**src/rtl/mem_arbiter.sv**
```systemverilog
// Arbitrates the byte-serial memory engine among instruction fetch, LSB load and LSB store.
// Optional grant/stall statistics outputs are compiled in when MEM_ARB_STAT_EN is defined.
module mem_arbiter #(
   parameter int unsigned STARVE_LIMIT = 4,
   parameter logic [31:0] HCI_ADDR     = 32'h0003_0000
) (
   input  logic        clk,
   input  logic        rst_n,
   input  logic        rdy,
   input  logic        jump_wrong_flag,
   input  logic        io_buffer_full,
   input  logic        if_req,
   input  logic [31:0] if_addr,
   output logic        if_gnt,
   output logic        if_done,
   output logic [31:0] if_data,
   input  logic        ls_req,
   input  logic        ls_type,
   input  logic [1:0]  ls_width,
   input  logic [31:0] ls_addr,
   input  logic [31:0] ls_val,
   input  logic [31:0] ls_rob_id,
   output logic        ls_gnt,
   output logic        ld_done,
   output logic [31:0] ld_val,
   output logic [31:0] ld_rob_id,
   output logic        st_done,
   output logic        eng_req,
   output logic        eng_type,
   output logic [1:0]  eng_width,
   output logic [31:0] eng_addr,
   output logic [31:0] eng_val,
   input  logic        eng_done,
   input  logic [31:0] eng_rdata
`ifdef MEM_ARB_STAT_EN
   ,
   output logic [31:0] stat_if_gnt,
   output logic [31:0] stat_ls_gnt,
   output logic [31:0] stat_io_stall
`endif
);

   localparam int unsigned SW = (STARVE_LIMIT < 1) ? 1 : $clog2(STARVE_LIMIT + 1);
   localparam logic [SW-1:0] STARVE_MAX = SW'(STARVE_LIMIT);
   localparam logic [SW-1:0] STARVE_ONE = SW'(1);

   typedef enum logic [2:0] {
      IDLE    = 3'd0,
      BUSY_IF = 3'd1,
      BUSY_LD = 3'd2,
      BUSY_ST = 3'd3,
      DRAIN   = 3'd4
   } state_t;

   state_t        state_r, state_s;
   logic [SW-1:0] starve_r, starve_s;
   logic [31:0]   rob_r, rob_s;

   logic          eng_req_s, eng_type_s;
   logic [1:0]    eng_width_s;
   logic [31:0]   eng_addr_s, eng_val_s;
   logic          if_gnt_s, ls_gnt_s, if_done_s, ld_done_s, st_done_s;
   logic [31:0]   if_data_s, ld_val_s, ld_rob_id_s;

   logic          hci_blk_s, st_elig_s, ld_elig_s, if_elig_s, starve_full_s;
   logic          pick_if_s, pick_st_s, pick_ld_s;
   logic [1:0]    ls_width_s;

   // Loads return the engine word zero-extended to the requested width.
   function automatic logic [31:0] zext_load(input logic [1:0] w, input logic [31:0] d);
      logic [31:0] r;
      case (w)
         2'd0:    r = d & 32'h0000_00FF;
         2'd1:    r = d & 32'h0000_FFFF;
         default: r = d;
      endcase
      return r;
   endfunction

   assign hci_blk_s     = io_buffer_full & (ls_addr >= HCI_ADDR);
   assign st_elig_s     = ls_req & ls_type & ~hci_blk_s;
   assign ld_elig_s     = ls_req & ~ls_type & ~jump_wrong_flag;
   assign if_elig_s     = if_req & ~jump_wrong_flag;
   assign starve_full_s = (starve_r == STARVE_MAX);
   assign ls_width_s    = (ls_width == 2'd2) ? 2'd3 : ls_width;

   // Winner selection for an IDLE decision: starved IF first, then store > load > IF.
   always_comb begin
      pick_if_s = 1'b0;
      pick_st_s = 1'b0;
      pick_ld_s = 1'b0;
      if (starve_full_s && if_elig_s) begin
         pick_if_s = 1'b1;
      end else if (st_elig_s) begin
         pick_st_s = 1'b1;
      end else if (ld_elig_s) begin
         pick_ld_s = 1'b1;
      end else if (if_elig_s) begin
         pick_if_s = 1'b1;
      end else begin
         pick_if_s = 1'b0;
      end
   end

   // Next-state, starvation counter and next registered output values.
   always_comb begin
      state_s     = state_r;
      starve_s    = starve_r;
      rob_s       = rob_r;
      eng_req_s   = eng_req;
      eng_type_s  = eng_type;
      eng_width_s = eng_width;
      eng_addr_s  = eng_addr;
      eng_val_s   = eng_val;
      if_data_s   = if_data;
      ld_val_s    = ld_val;
      ld_rob_id_s = ld_rob_id;
      if_gnt_s    = 1'b0;
      ls_gnt_s    = 1'b0;
      if_done_s   = 1'b0;
      ld_done_s   = 1'b0;
      st_done_s   = 1'b0;
      if (rdy) begin
         case (state_r)
            IDLE: begin
               if (pick_if_s) begin
                  state_s     = BUSY_IF;
                  if_gnt_s    = 1'b1;
                  eng_req_s   = 1'b1;
                  eng_type_s  = 1'b0;
                  eng_width_s = 2'd3;
                  eng_addr_s  = if_addr;
                  eng_val_s   = 32'd0;
               end else if (pick_st_s) begin
                  state_s     = BUSY_ST;
                  ls_gnt_s    = 1'b1;
                  eng_req_s   = 1'b1;
                  eng_type_s  = 1'b1;
                  eng_width_s = ls_width_s;
                  eng_addr_s  = ls_addr;
                  eng_val_s   = ls_val;
                  rob_s       = ls_rob_id;
               end else if (pick_ld_s) begin
                  state_s     = BUSY_LD;
                  ls_gnt_s    = 1'b1;
                  eng_req_s   = 1'b1;
                  eng_type_s  = 1'b0;
                  eng_width_s = ls_width_s;
                  eng_addr_s  = ls_addr;
                  eng_val_s   = 32'd0;
                  rob_s       = ls_rob_id;
               end else begin
                  state_s = IDLE;
               end
               if (jump_wrong_flag || pick_if_s || !if_req) begin
                  starve_s = '0;
               end else if ((pick_st_s || pick_ld_s) && !starve_full_s) begin
                  starve_s = starve_r + STARVE_ONE;
               end else begin
                  starve_s = starve_r;
               end
            end
            BUSY_IF, BUSY_LD: begin
               // A flushed fetch/load still owns the engine until it finishes, but reports nothing.
               if (jump_wrong_flag) begin
                  starve_s = '0;
                  if (eng_done) begin
                     state_s   = IDLE;
                     eng_req_s = 1'b0;
                  end else begin
                     state_s = DRAIN;
                  end
               end else if (eng_done) begin
                  state_s   = IDLE;
                  eng_req_s = 1'b0;
                  if (state_r == BUSY_IF) begin
                     if_done_s = 1'b1;
                     if_data_s = eng_rdata;
                  end else begin
                     ld_done_s   = 1'b1;
                     ld_val_s    = zext_load(eng_width, eng_rdata);
                     ld_rob_id_s = rob_r;
                  end
               end else begin
                  state_s = state_r;
               end
            end
            BUSY_ST: begin
               if (jump_wrong_flag) begin
                  starve_s = '0;
               end else begin
                  starve_s = starve_r;
               end
               if (eng_done) begin
                  state_s   = IDLE;
                  eng_req_s = 1'b0;
                  st_done_s = 1'b1;
               end else begin
                  state_s = BUSY_ST;
               end
            end
            DRAIN: begin
               if (jump_wrong_flag) begin
                  starve_s = '0;
               end else begin
                  starve_s = starve_r;
               end
               if (eng_done) begin
                  state_s   = IDLE;
                  eng_req_s = 1'b0;
               end else begin
                  state_s = DRAIN;
               end
            end
            default: begin
               state_s   = IDLE;
               eng_req_s = 1'b0;
               starve_s  = '0;
            end
         endcase
      end else begin
         state_s = state_r;
      end
   end

   // State, counter and output registers.
   always_ff @(posedge clk) begin
      if (!rst_n) begin
         state_r   <= IDLE;
         starve_r  <= '0;
         rob_r     <= 32'd0;
         eng_req   <= 1'b0;
         eng_type  <= 1'b0;
         eng_width <= 2'd0;
         eng_addr  <= 32'd0;
         eng_val   <= 32'd0;
         if_gnt    <= 1'b0;
         ls_gnt    <= 1'b0;
         if_done   <= 1'b0;
         ld_done   <= 1'b0;
         st_done   <= 1'b0;
         if_data   <= 32'd0;
         ld_val    <= 32'd0;
         ld_rob_id <= 32'd0;
      end else begin
         state_r   <= state_s;
         starve_r  <= starve_s;
         rob_r     <= rob_s;
         eng_req   <= eng_req_s;
         eng_type  <= eng_type_s;
         eng_width <= eng_width_s;
         eng_addr  <= eng_addr_s;
         eng_val   <= eng_val_s;
         if_gnt    <= if_gnt_s;
         ls_gnt    <= ls_gnt_s;
         if_done   <= if_done_s;
         ld_done   <= ld_done_s;
         st_done   <= st_done_s;
         if_data   <= if_data_s;
         ld_val    <= ld_val_s;
         ld_rob_id <= ld_rob_id_s;
      end
   end

`ifdef MEM_ARB_STAT_EN
   // Grant and HCI-stall statistics, wrapping, frozen while paused.
   always_ff @(posedge clk) begin
      if (!rst_n) begin
         stat_if_gnt   <= 32'd0;
         stat_ls_gnt   <= 32'd0;
         stat_io_stall <= 32'd0;
      end else if (rdy) begin
         stat_if_gnt   <= stat_if_gnt + {31'd0, if_gnt_s};
         stat_ls_gnt   <= stat_ls_gnt + {31'd0, ls_gnt_s};
         stat_io_stall <= stat_io_stall +
                          {31'd0, (state_r == IDLE) & ls_req & ls_type & hci_blk_s};
      end else begin
         stat_if_gnt   <= stat_if_gnt;
         stat_ls_gnt   <= stat_ls_gnt;
         stat_io_stall <= stat_io_stall;
      end
   end
`endif

endmodule
```
**config.mk**
```make
export PLATFORM = ihp-sg13g2
export DESIGN_NAME = mem_arbiter
export DESIGN_NICKNAME = d
export VERILOG_FILES = /design/src/rtl/mem_arbiter.sv
export SDC_FILE = /design/constraint.sdc
export NUM_CORES = 1
export LEC_CHECK = 0
export BUFFER_PORTS_ARGS = -buffer_cell sg13g2_buf_2
export CORE_MARGIN = 20
export CORE_UTILIZATION = 35
export DETAILED_ROUTE_END_ITERATION = 10
export GPL_TIMING_DRIVEN = 0
export PLACE_DENSITY = 0.59
export SLEW_MARGIN = 40
export SYNTH_ARGS = -nofsm -noshare
export SYNTH_HDL_FRONTEND = slang
export SYNTH_SLANG_ARGS = --single-unit
```
**constraint.sdc**
```tcl
create_clock -name clk -period 1.55 [get_ports clk]
set_input_delay 0.465 -clock clk [delete_from_list [all_inputs] [get_ports clk]]
set_output_delay 0.465 -clock clk [all_outputs]
set_load 0.01 [all_outputs]
```
==> results of run 1 <==
[cell type report]
cell class | count | area, µm² | share of cell area, %
Sequential cell | 207 | 10100 | 41.8
Timing Repair Buffer | 424 | 4180 | 17.2
Clock inverter | 1 | 5.44 | 0.0224
Inverter | 28 | 152 | 0.628
Multi-Input combinational cell | 563 | 5930 | 24.4
Tie cell | 207 | 1500 | 6.19
Clock buffer | 33 | 1390 | 5.72
Buffer | 71 | 983 | 4.05
[logic make-up after synthesis]
family                 Yosys count  synth area share (%)
flip-flops                     207                  59.0
other                            1                0.0422
AND/OR/NAND/NOR                280                  14.6
AO/OA/AOI/OAI                  210                  12.1
multiplexers                    72                  7.60
XOR/XNOR                         1                0.0845
buffers and inverters          102                  6.61
[final timing paths]
path         slack (ns)           to  startpoint
max                0.04  eng_val[12]      ls_req
min                0.28    rob_r[13]   rob_r[13]
max reg2reg        0.08  starve_r[1]  state_r[1]
min reg2reg        0.28    rob_r[13]   rob_r[13]
[critical path, delay by kind of cell]
family / cells / cell delay, ns
buf+inv: 5 / 0.46
simple gates: 3 / 0.39
compound gates: 3 / 0.36
[synthesized netlist by cell type, types with 18 or more instances]
cell type,count
a21oi_1,74
buf_1,33
and2_1,112
a21o_1,34
a22oi_1,26
inv_1,28
dfrbpq_1,207
nand3_1,36
nor2_1,18
mux2_1,72
nand2_1,73
o21ai_1,76
[stage by stage]
| stage | setup slack, ns | power (W) | cell area [µm²] |
|---|---|---|---|
| finish | 0.0435 | 0.0128 | 24300 |
| global route | -0.0112 | 0.0131 | 24300 |
| CTS | 0.00603 | 0.0128 | 23700 |
| global placement | -0.228 | 0.00824 | 21700 |
| floorplan | 0.0395 | 0.00790 | 18700 |
| detailed placement | -0.654 | 0.00829 | 22100 |
[flip-flops by register name (all words and copies together), names as in the netlist, 2 cells and up]
register   count
eng_addr      32
rob_r         32
if_data       32
eng_val       32
eng_width      2
starve_r       3
ld_val        32
state_r        3
ld_rob_id     32
[what timing repair did]
item,4_1_cts,5_1_grt
setup endpoints to repair,138,123
pin swaps,10,23
gates resized for setup,38,54
setup buffers,4,28
[report_power, final]
part	internal (W)	switching (W)
registers	0.00741	0.0000463
logic	0.000430	0.000452
clock network	0.00285	0.00160
total	0.0107	0.00210
[per-layer routing]
layer	track usage (%)	up-vias
Metal1	-	4266
Metal2	18.9	3456
Metal3	14.4	47
Metal4	0	0
Metal5	0	-
==> flow_metrics.env, run 1 <==
export IMPL_critPathCaptureType="flip-flop"
export IMPL_grt_use_total_pct=8.22
export IMPL_synth_ff_type="dfrbpq_1"
export IMPL_slowest_stage="o21ai_1"
export IMPL_vias_per_cell=5.06
export IMPL_drive_above_1_share_pct=29.8
export IMPL_setup_viol=0
export IMPL_max_stage_delay_ns=0.16
export IMPL_r2r_cells=14
export IMPL_io_pins=340
export IMPL_overflow=0
export IMPL_timing_hold_violations_final=0
export IMPL_numPlacedInstances=1471
export IMPL_cts_sinks=207
export IMPL_dr_total_vias=7769
export IMPL_timing_fmax_mhz=664
export IMPL_finalMaxSlewViolations=0
export IMPL_gp_congestion=0.613
export IMPL_drv_fanout=0
export IMPL_grt_pass1_vias=8451
export IMPL_hold_path_class="flip-flop to flip-flop"
export IMPL_cts_buffers_inserted=31
export IMPL_crit_path_max_fanout=7
export IMPL_rows=57
export IMPL_path_cells="buf_2 -> nor2b_1 -> o21ai_1 -> a21oi_2 -> or2_1 -> buf_8 -> buf_16 -> nor2_2 -> buf_8 -> buf_1 -> a21o_1"
export IMPL_ant_nets=0
export IMPL_wl_um=44500
export IMPL_pwr_density_cell_nw_per_um2=527
export IMPL_synthCells=873
export IMPL_timing_final_crit_period_ns=1.51
export IMPL_dr_wl_metal3_um=21400
export IMPL_synth_area_um2=17200
export IMPL_start_kind="input port"
export IMPL_yosysUniqueCellTypes=34
export IMPL_h_tree_depth=2
export IMPL_synthDominantCellAreaShare_pct=59.0
export IMPL_wl_metal4_um=177
export IMPL_min_path_cells=2
export IMPL_clock_latency_ns=0.30
export IMPL_wl_per_cell_um=29.0
export IMPL_core_um2=47700
export IMPL_finalClockSkew_ns=0.00554
export IMPL_path_common_cell="buf_8"
export IMPL_antenna_cells=0
export IMPL_vdd_drop_max_mv=10.9
export IMPL_metal2Wirelength_um=23000
export IMPL_clockBufferDepth=3
export IMPL_start_util_pct=36.0
export IMPL_hold_buffers=0
export IMPL_final_common_cell="buf_2"
export IMPL_synth_avg_cell_area_um2=19.7
export IMPL_finalNetCount=1704
export IMPL_area_growth_syn_to_layout_pct=41.4
export IMPL_die_area_um2=68400
export IMPL_worstSetupPathType="input port to flip-flop"
export IMPL_io_buffer_count=334
export IMPL_hold_ws_ns=0.284
export IMPL_root_buffer="buf_8"
export IMPL_antenna_found_initial=0
export IMPL_top_layer="Metal4"
export IMPL_layout_common_cells="359 x buf_2, 207 x dfrbpq_1, 207 x tiehi"
export IMPL_final_cells=1534
export IMPL_drtPass1Iterations=4
export IMPL_tap_cells=0
export IMPL_yosysSeqAreaShare_pct=59.0
export IMPL_fillers=2795
export IMPL_relSlewSlack_pct=86.0
export IMPL_synth_seq_cells=207
export IMPL_grt_pass1_wl_um=63900
export IMPL_path_clk_slew_ns=0.03
export IMPL_status="completed"
export IMPL_place_hpwl_um=36100
export IMPL_synth_area_top_cells="dfrbpq_1 59%, mux2_1 7.6%, and2_1 5.9%"
export IMPL_grt_max_degree=9
export IMPL_arrival_ns=1.69
export IMPL_final_core_utilization_pct=50.9
export IMPL_fin_crit_sh_pct=97.2
export IMPL_synth_warnings=1
export IMPL_synth_area_leader_cell="dfrbpq_1"
export IMPL_fin_setup_tns_ns=0
export IMPL_drt_iter0_drc=263
export IMPL_drc=0
export IMPL_cap_viol_max_count=0
export IMPL_tightest_slew_ns=0.350
export IMPL_p_leak_nw=1610
export IMPL_cts_tree="built"
export IMPL_required_ns=1.73
export IMPL_fp_dieW_um=262
export IMPL_die_h_um=262
Note: power is estimated with default switching activity, not from simulation.
==> inputs of run 2 (changes only) <==
--- a/config.mk
+++ b/config.mk
@@ -7,10 +7,10 @@
 export LEC_CHECK = 0
 export BUFFER_PORTS_ARGS = -buffer_cell sg13g2_buf_2
 export CORE_MARGIN = 20
-export CORE_UTILIZATION = 35
+export CORE_UTILIZATION = 25
 export DETAILED_ROUTE_END_ITERATION = 10
 export GPL_TIMING_DRIVEN = 0
-export PLACE_DENSITY = 0.59
+export PLACE_DENSITY = 0.45
 export SLEW_MARGIN = 40
 export SYNTH_ARGS = -nofsm -noshare
 export SYNTH_HDL_FRONTEND = slang
==> run 2 against run 1 <==
  * The run now ends with setup timing unresolved
  * Cell count shrank 0.20%
  * Highest routed layer unchanged
  * First-iteration DRC count is 9.5% lower
  * Worst setup slack got worse by 0.059 ns
  * Via count up 0.53%
  * Sequential share of layout area fell by 0.83 points
  * Routed wire length up 9.1%
  * Combinational power up 9.4%
  * Sequential cell count did not move
  * Sequential power is essentially flat
==> flow_metrics.env, run 2 (synthesis results as in run 1) <==
export IMPL_status="finished with violations"
export IMPL_violations="setup timing"
export IMPL_die_area_um2=91300
export IMPL_design_area_um2=24800
export IMPL_p_clk_share_pct=34.9
export IMPL_cts_tree="built"
export IMPL_reg2reg_from="state_r[2]"
export IMPL_grt_pass1_vias=8652
export IMPL_rsz0062_at_grt="yes"
export IMPL_wl_per_cell_um=31.7
export IMPL_cap_viol_max_count=0
export IMPL_tap_cells=0
export IMPL_antenna_found_initial=0
export IMPL_die_h_um=302
export IMPL_grt_max_degree=9
export IMPL_hold_ws_ns=0.288
export IMPL_vias_per_cell=5.10
export IMPL_timing_fmax_mhz=639
export IMPL_vdd_drop_max_mv=6.31
export IMPL_drive_above_1_share_pct=31.0
export IMPL_finalMaxSlewViolations=0
export IMPL_io_buffer_count=334
export IMPL_layout_common_cells="352 x buf_2, 207 x dfrbpq_1, 207 x tiehi"
export IMPL_rrSetupSlack_ns=0.07
export IMPL_place_hpwl_um=39500
export IMPL_arrival_ns=1.75
export IMPL_crit_path_max_fanout=8
export IMPL_finalNetCount=1701
export IMPL_area_growth_syn_to_layout_pct=44.2
export IMPL_finalClockSkew_ns=0.0141
export IMPL_io_pins=340
export IMPL_gp_congestion=0.574
export IMPL_internal_power_w=0.0107
export IMPL_switching_share_pct=16.8
export IMPL_r2r_end="eng_val[12]"
export IMPL_drv_fanout=0
export IMPL_timing_hold_violations_final=0
export IMPL_hold_path_class="flip-flop to flip-flop"
export IMPL_required_ns=1.74
export IMPL_worstSetupPathType="input port to flip-flop"
export IMPL_dr_total_vias=7810
export IMPL_final_cells=1531
export IMPL_setup_viol=27
export IMPL_wl_um=48600
export IMPL_pwr_share_seq_pct=57.7
export IMPL_overflow=0
export IMPL_pwr_density_cell_nw_per_um2=521
export IMPL_min_to="rob_r[18]"
export IMPL_p_leak_nw=2810
export IMPL_timing_final_crit_period_ns=1.57
export IMPL_cts_buffers_inserted=31
export IMPL_clock_latency_ns=0.32
export IMPL_antenna_cells=0
export IMPL_final_common_cell="buf_2"
export IMPL_drc=0
export IMPL_r2r_cells=12
export IMPL_root_buffer="buf_8"
export IMPL_ant_nets=0
export IMPL_drt_iter0_drc=238
export IMPL_min_path_cells=2
export IMPL_relSlewSlack_pct=86.0
export IMPL_hp_start="rob_r[18]"
export IMPL_fin_crit_sh_pct=101
export IMPL_rows=68
export IMPL_core_um2=67200
export IMPL_critPathCaptureType="flip-flop"
export IMPL_start_util_pct=25.6
export IMPL_grt_use_total_pct=6.75
export IMPL_grt_pass1_wl_um=68700
export IMPL_final_core_utilization_pct=36.8
export IMPL_tightest_slew_ns=0.351
export IMPL_power_switching_w=0.00217
export IMPL_cts_sinks=207
export IMPL_fin_setup_tns_ns=-0.183
export IMPL_hold_buffers=0
export IMPL_worst_slack_ns=-0.0158
export IMPL_path_clk_slew_ns=0.03
export IMPL_p_comb_share_pct=7.5
export IMPL_h_tree_depth=2
export IMPL_fp_dieW_um=302
export IMPL_drtPass1Iterations=4
export IMPL_start_kind="input port"
export IMPL_dpl_instance_area_um2=22100
export IMPL_clockBufferDepth=3
export IMPL_numPlacedInstances=1471
-- run 2: changes by cell type in the layout (fill, tap and decap cells not counted), sizes merged --
cell / previous run / this run
buf: 528 / 525
-- run 2: per-layer routing --
layer   global-route usage, %  wire [µm]  vias up
Metal1                      -          -     4262
Metal2                   15.8      25600     3513
Metal3                   11.6      22700       35
Metal4                      0        232        0
Metal5                      0          0        -
-- run 2: worst max-delay path by stage --
stage                     cells after the start          end         from
after floorplan                               8   eng_val[0]  ls_addr[23]
after global placement                        9  eng_val[15]  ls_addr[31]
after detailed placement                     11  eng_val[12]  ls_addr[28]
after CTS                                    12    rob_r[13]  ls_addr[30]
after global routing                         13  eng_val[15]  ls_addr[28]
final                                        13  eng_val[16]  ls_addr[28]
-- run 2: cell type report --
type / count / area [µm²]
inverters: 28 / 152
multi-input cells: 563 / 5950
plain buffers: 74 / 1210
clock inverters: 1 / 5.44
flip-flops and latches: 207 / 10100
fillers: 4321 / 42500
clock buffers: 33 / 1390
tie cells: 207 / 1500
repair buffers: 418 / 4420
-- run 2: through the flow --
stage	total power, W	setup slack [ns]
floorplan	0.00790	0.0395
global placement	0.00827	-0.306
detailed placement	0.00831	-0.714
CTS	0.0129	0.000742
global route	0.0134	-0.0737
finish	0.0129	-0.0158
-- run 2: power by group through the flow --
| stage | Clock [W] | Combinational, W | Sequential (W) |
|---|---|---|---|
| final | 0.00450 | 0.000965 | 0.00745 |
| after global routing | 0.00483 | 0.00106 | 0.00746 |
| after CTS | 0.00462 | 0.000842 | 0.00745 |
| after detailed placement | 0 | 0.000796 | 0.00752 |
| after global placement | 0 | 0.000762 | 0.00751 |
| after floorplan | 0 | 0.000373 | 0.00752 |
-- run 2: what timing repair did --
item | 4_1_cts | 5_1_grt
pin swaps | 14 | 63
endpoints found under the setup margin | 142 | 125
resized for setup | 49 | 79
setup buffers | 9 | 17
-- run 2: critical path, stage by stage --
cell and delay (ns):
buf_16 0.06, nor4_2 0.20, buf_1 0.12, nand2_2 0.07, nor4_2 0.16, or2_1 0.13, buf_8 0.09, buf_16 0.07
nor2_2 0.03, buf_8 0.10, buf_16 0.08, buf_16 0.07, a21o_1 0.11
==> inputs of run 3 (changes only) <==
--- a/config.mk
+++ b/config.mk
@@ -7,10 +7,11 @@
 export LEC_CHECK = 0
 export BUFFER_PORTS_ARGS = -buffer_cell sg13g2_buf_2
 export CORE_MARGIN = 20
-export CORE_UTILIZATION = 25
+export CORE_UTILIZATION = 47
 export DETAILED_ROUTE_END_ITERATION = 10
 export GPL_TIMING_DRIVEN = 0
-export PLACE_DENSITY = 0.45
+export MAX_ROUTING_LAYER = Metal4
+export PLACE_DENSITY = 0.77
 export SLEW_MARGIN = 40
 export SYNTH_ARGS = -nofsm -noshare
 export SYNTH_HDL_FRONTEND = slang
==> run 3 against run 2 <==
  * The flow now finishes without violations
  * Critical path type unchanged
  * Total power fell by 1.5%
  * Clock-buffer cell count did not move
  * Critical endpoint is now eng_addr[14]
  * Routed wire length fell by 12%
  * Utilization rose by 32 points
==> flow_metrics.env, run 3 (synthesis results as in run 1) <==
export IMPL_dr_total_vias=7936
export IMPL_drc=0
export IMPL_cpLargestDelayFamily="buffers and inverters"
export IMPL_area_growth_syn_to_layout_pct=41.5
export IMPL_wl_metal4_um=633
export IMPL_start_util_pct=48.7
export IMPL_rows=49
export IMPL_grt_pass1_vias=8663
export IMPL_drt_iter0_drc=402
export IMPL_hold_buffers=0
export IMPL_antenna_found_initial=0
export IMPL_finalMaxSlewViolations=0
export IMPL_io_buffer_count=334
export IMPL_fin_crit_sh_pct=97.7
export IMPL_io_pins=340
export IMPL_drtPass1Iterations=4
export IMPL_wl_per_cell_um=27.7
export IMPL_metal2Wirelength_um=23100
export IMPL_relSlewSlack_pct=86.6
export IMPL_p_comb_share_pct=6.9
export IMPL_timing_fmax_mhz=661
export IMPL_place_hpwl_um=34600
export IMPL_drive_above_1_share_pct=29.8
export IMPL_finalNetCount=1717
export IMPL_grt_pass1_wl_um=63500
export IMPL_hold_path_class="flip-flop to flip-flop"
export IMPL_die_h_um=231
export IMPL_fin_setup_tns_ns=0
export IMPL_worstSetupPathType="input port to flip-flop"
export IMPL_cts_sinks=207
export IMPL_max_stage_delay_ns=0.16
export IMPL_required_ns=1.72
export IMPL_dr_wl_metal3_um=19200
export IMPL_arrival_ns=1.68
export IMPL_critPathCaptureType="flip-flop"
export IMPL_status="completed"
export IMPL_finalClockSkew_ns=0.00408
export IMPL_drv_fanout=0
export IMPL_gp_congestion=0.773
export IMPL_path_cells="buf_8 -> nor4_2 -> nand3_1 -> buf_4 -> o21ai_1 -> nor2b_1 -> buf_4 -> buf_8 -> buf_4 -> a21oi_1 -> a21oi_1"
export IMPL_p_clk_share_pct=34.5
export IMPL_final_cells=1547
export IMPL_cts_buffers_inserted=31
export IMPL_final_common_cell="buf_2"
export IMPL_setup_viol=0
export IMPL_p_leak_nw=871
export IMPL_ant_nets=0
export IMPL_switching_share_pct=16.0
export IMPL_cp_num_buf_inv=5
export IMPL_pwr_share_seq_pct=58.6
export IMPL_slowest_stage="nor4_2"
export IMPL_die_area_um2=53400
export IMPL_multiInputGateArea_um2=5930
export IMPL_pwr_density_cell_nw_per_um2=523
export IMPL_numPlacedInstances=1471
export IMPL_fp_dieW_um=231
export IMPL_grt_max_degree=9
export IMPL_grt_use_total_pct=14.2
export IMPL_vias_per_cell=5.13
export IMPL_start_kind="input port"
export IMPL_antenna_cells=0
export IMPL_h_tree_depth=2
export IMPL_power_switching_w=0.00204
export IMPL_layout_common_cells="358 x buf_2, 207 x dfrbpq_1, 207 x tiehi"
export IMPL_timing_final_crit_period_ns=1.51
export IMPL_path_clk_slew_ns=0.03
export IMPL_cap_viol_max_count=0
export IMPL_tap_cells=0
export IMPL_clock_latency_ns=0.30
export IMPL_fillers=1651
export IMPL_internal_power_w=0.0107
export IMPL_timing_hold_violations_final=0
export IMPL_overflow=0
export IMPL_root_buffer="buf_8"
export IMPL_hold_ws_ns=0.285
export IMPL_regArea_um2=10100
export IMPL_cts_tree="built"
export IMPL_core_um2=35300
export IMPL_tightest_slew_ns=0.336
export IMPL_clockBufferDepth=3
export IMPL_path_common_cell="buf_4"
export IMPL_wl_um=42900
export IMPL_crit_path_max_fanout=8
export IMPL_vdd_drop_max_mv=23.0
## run 3: per-stage QoR
| stage | total power (W) | utilization (%) | area [µm²] | worst slack (ns) |
|---|---|---|---|---|
| final | 0.0127 | 68.9 | 24300 | 0.0363 |
| after floorplan | 0.00790 | - | 18700 | 0.0395 |
| after CTS | 0.0127 | 67.2 | 23700 | 0.00333 |
| after global placement | 0.00822 | 61.5 | 21700 | -0.206 |
| after global routing | 0.0130 | 68.9 | 24300 | -0.0129 |
| after detailed placement | 0.00827 | 62.7 | 22100 | -0.625 |
## run 3: path summary, 6_finish.rpt
path	slack [ns]	cells after the start	start	end
hold / removal	0.29	2	rob_r[27]	rob_r[27]
setup reg to reg	0.05	12	state_r[2]	eng_val[22]
setup / recovery	0.04	11	ls_addr[23]	eng_addr[14]
hold reg to reg	0.29	2	rob_r[27]	rob_r[27]
## run 3: worst register-to-register path: cells and delay by family (launching register included)
family / cells / stage delay [ns]
AO/OA/AOI/OAI: 1 / 0.11
AND/OR/NAND/NOR: 5 / 0.57
flip-flops: 1 / 0.19
buffers and inverters: 6 / 0.51
## run 3: repair_timing
item,in CTS,in global routing
pin swaps,11,26
setup buffers,7,37
setup endpoints to repair,127,113
resized for setup,38,51
cloned,0,0
## run 3: metal layers
metal   up-vias  GRT usage (%)  share of wire (%)
Metal3      104           16.8                 45
Metal4        0              0                1.5
Metal1     4284              -                  -
Metal2     3548           25.1                 54
Metal5        -              -                  0
## run 3: power groups by stage
stage	Combinational, W	Clock [W]	Sequential [W]
2_1_floorplan	0.000373	0	0.00752
3_3_place_gp	0.000712	0	0.00751
3_5_place_dp	0.000755	0	0.00752
4_1_cts	0.000782	0.00444	0.00745
5_1_grt	0.000959	0.00462	0.00746
6_report	0.000874	0.00439	0.00746
## run 3: cell type report
type | instances | share of cell area (%)
tie cells | 207 | 6.18
multi-input cells | 563 | 24.4
flip-flops and latches | 207 | 41.7
plain buffers | 72 | 4.07
inverters | 28 | 0.627
clock buffers | 33 | 5.71
repair buffers | 436 | 17.3
clock inverters | 1 | 0.0224
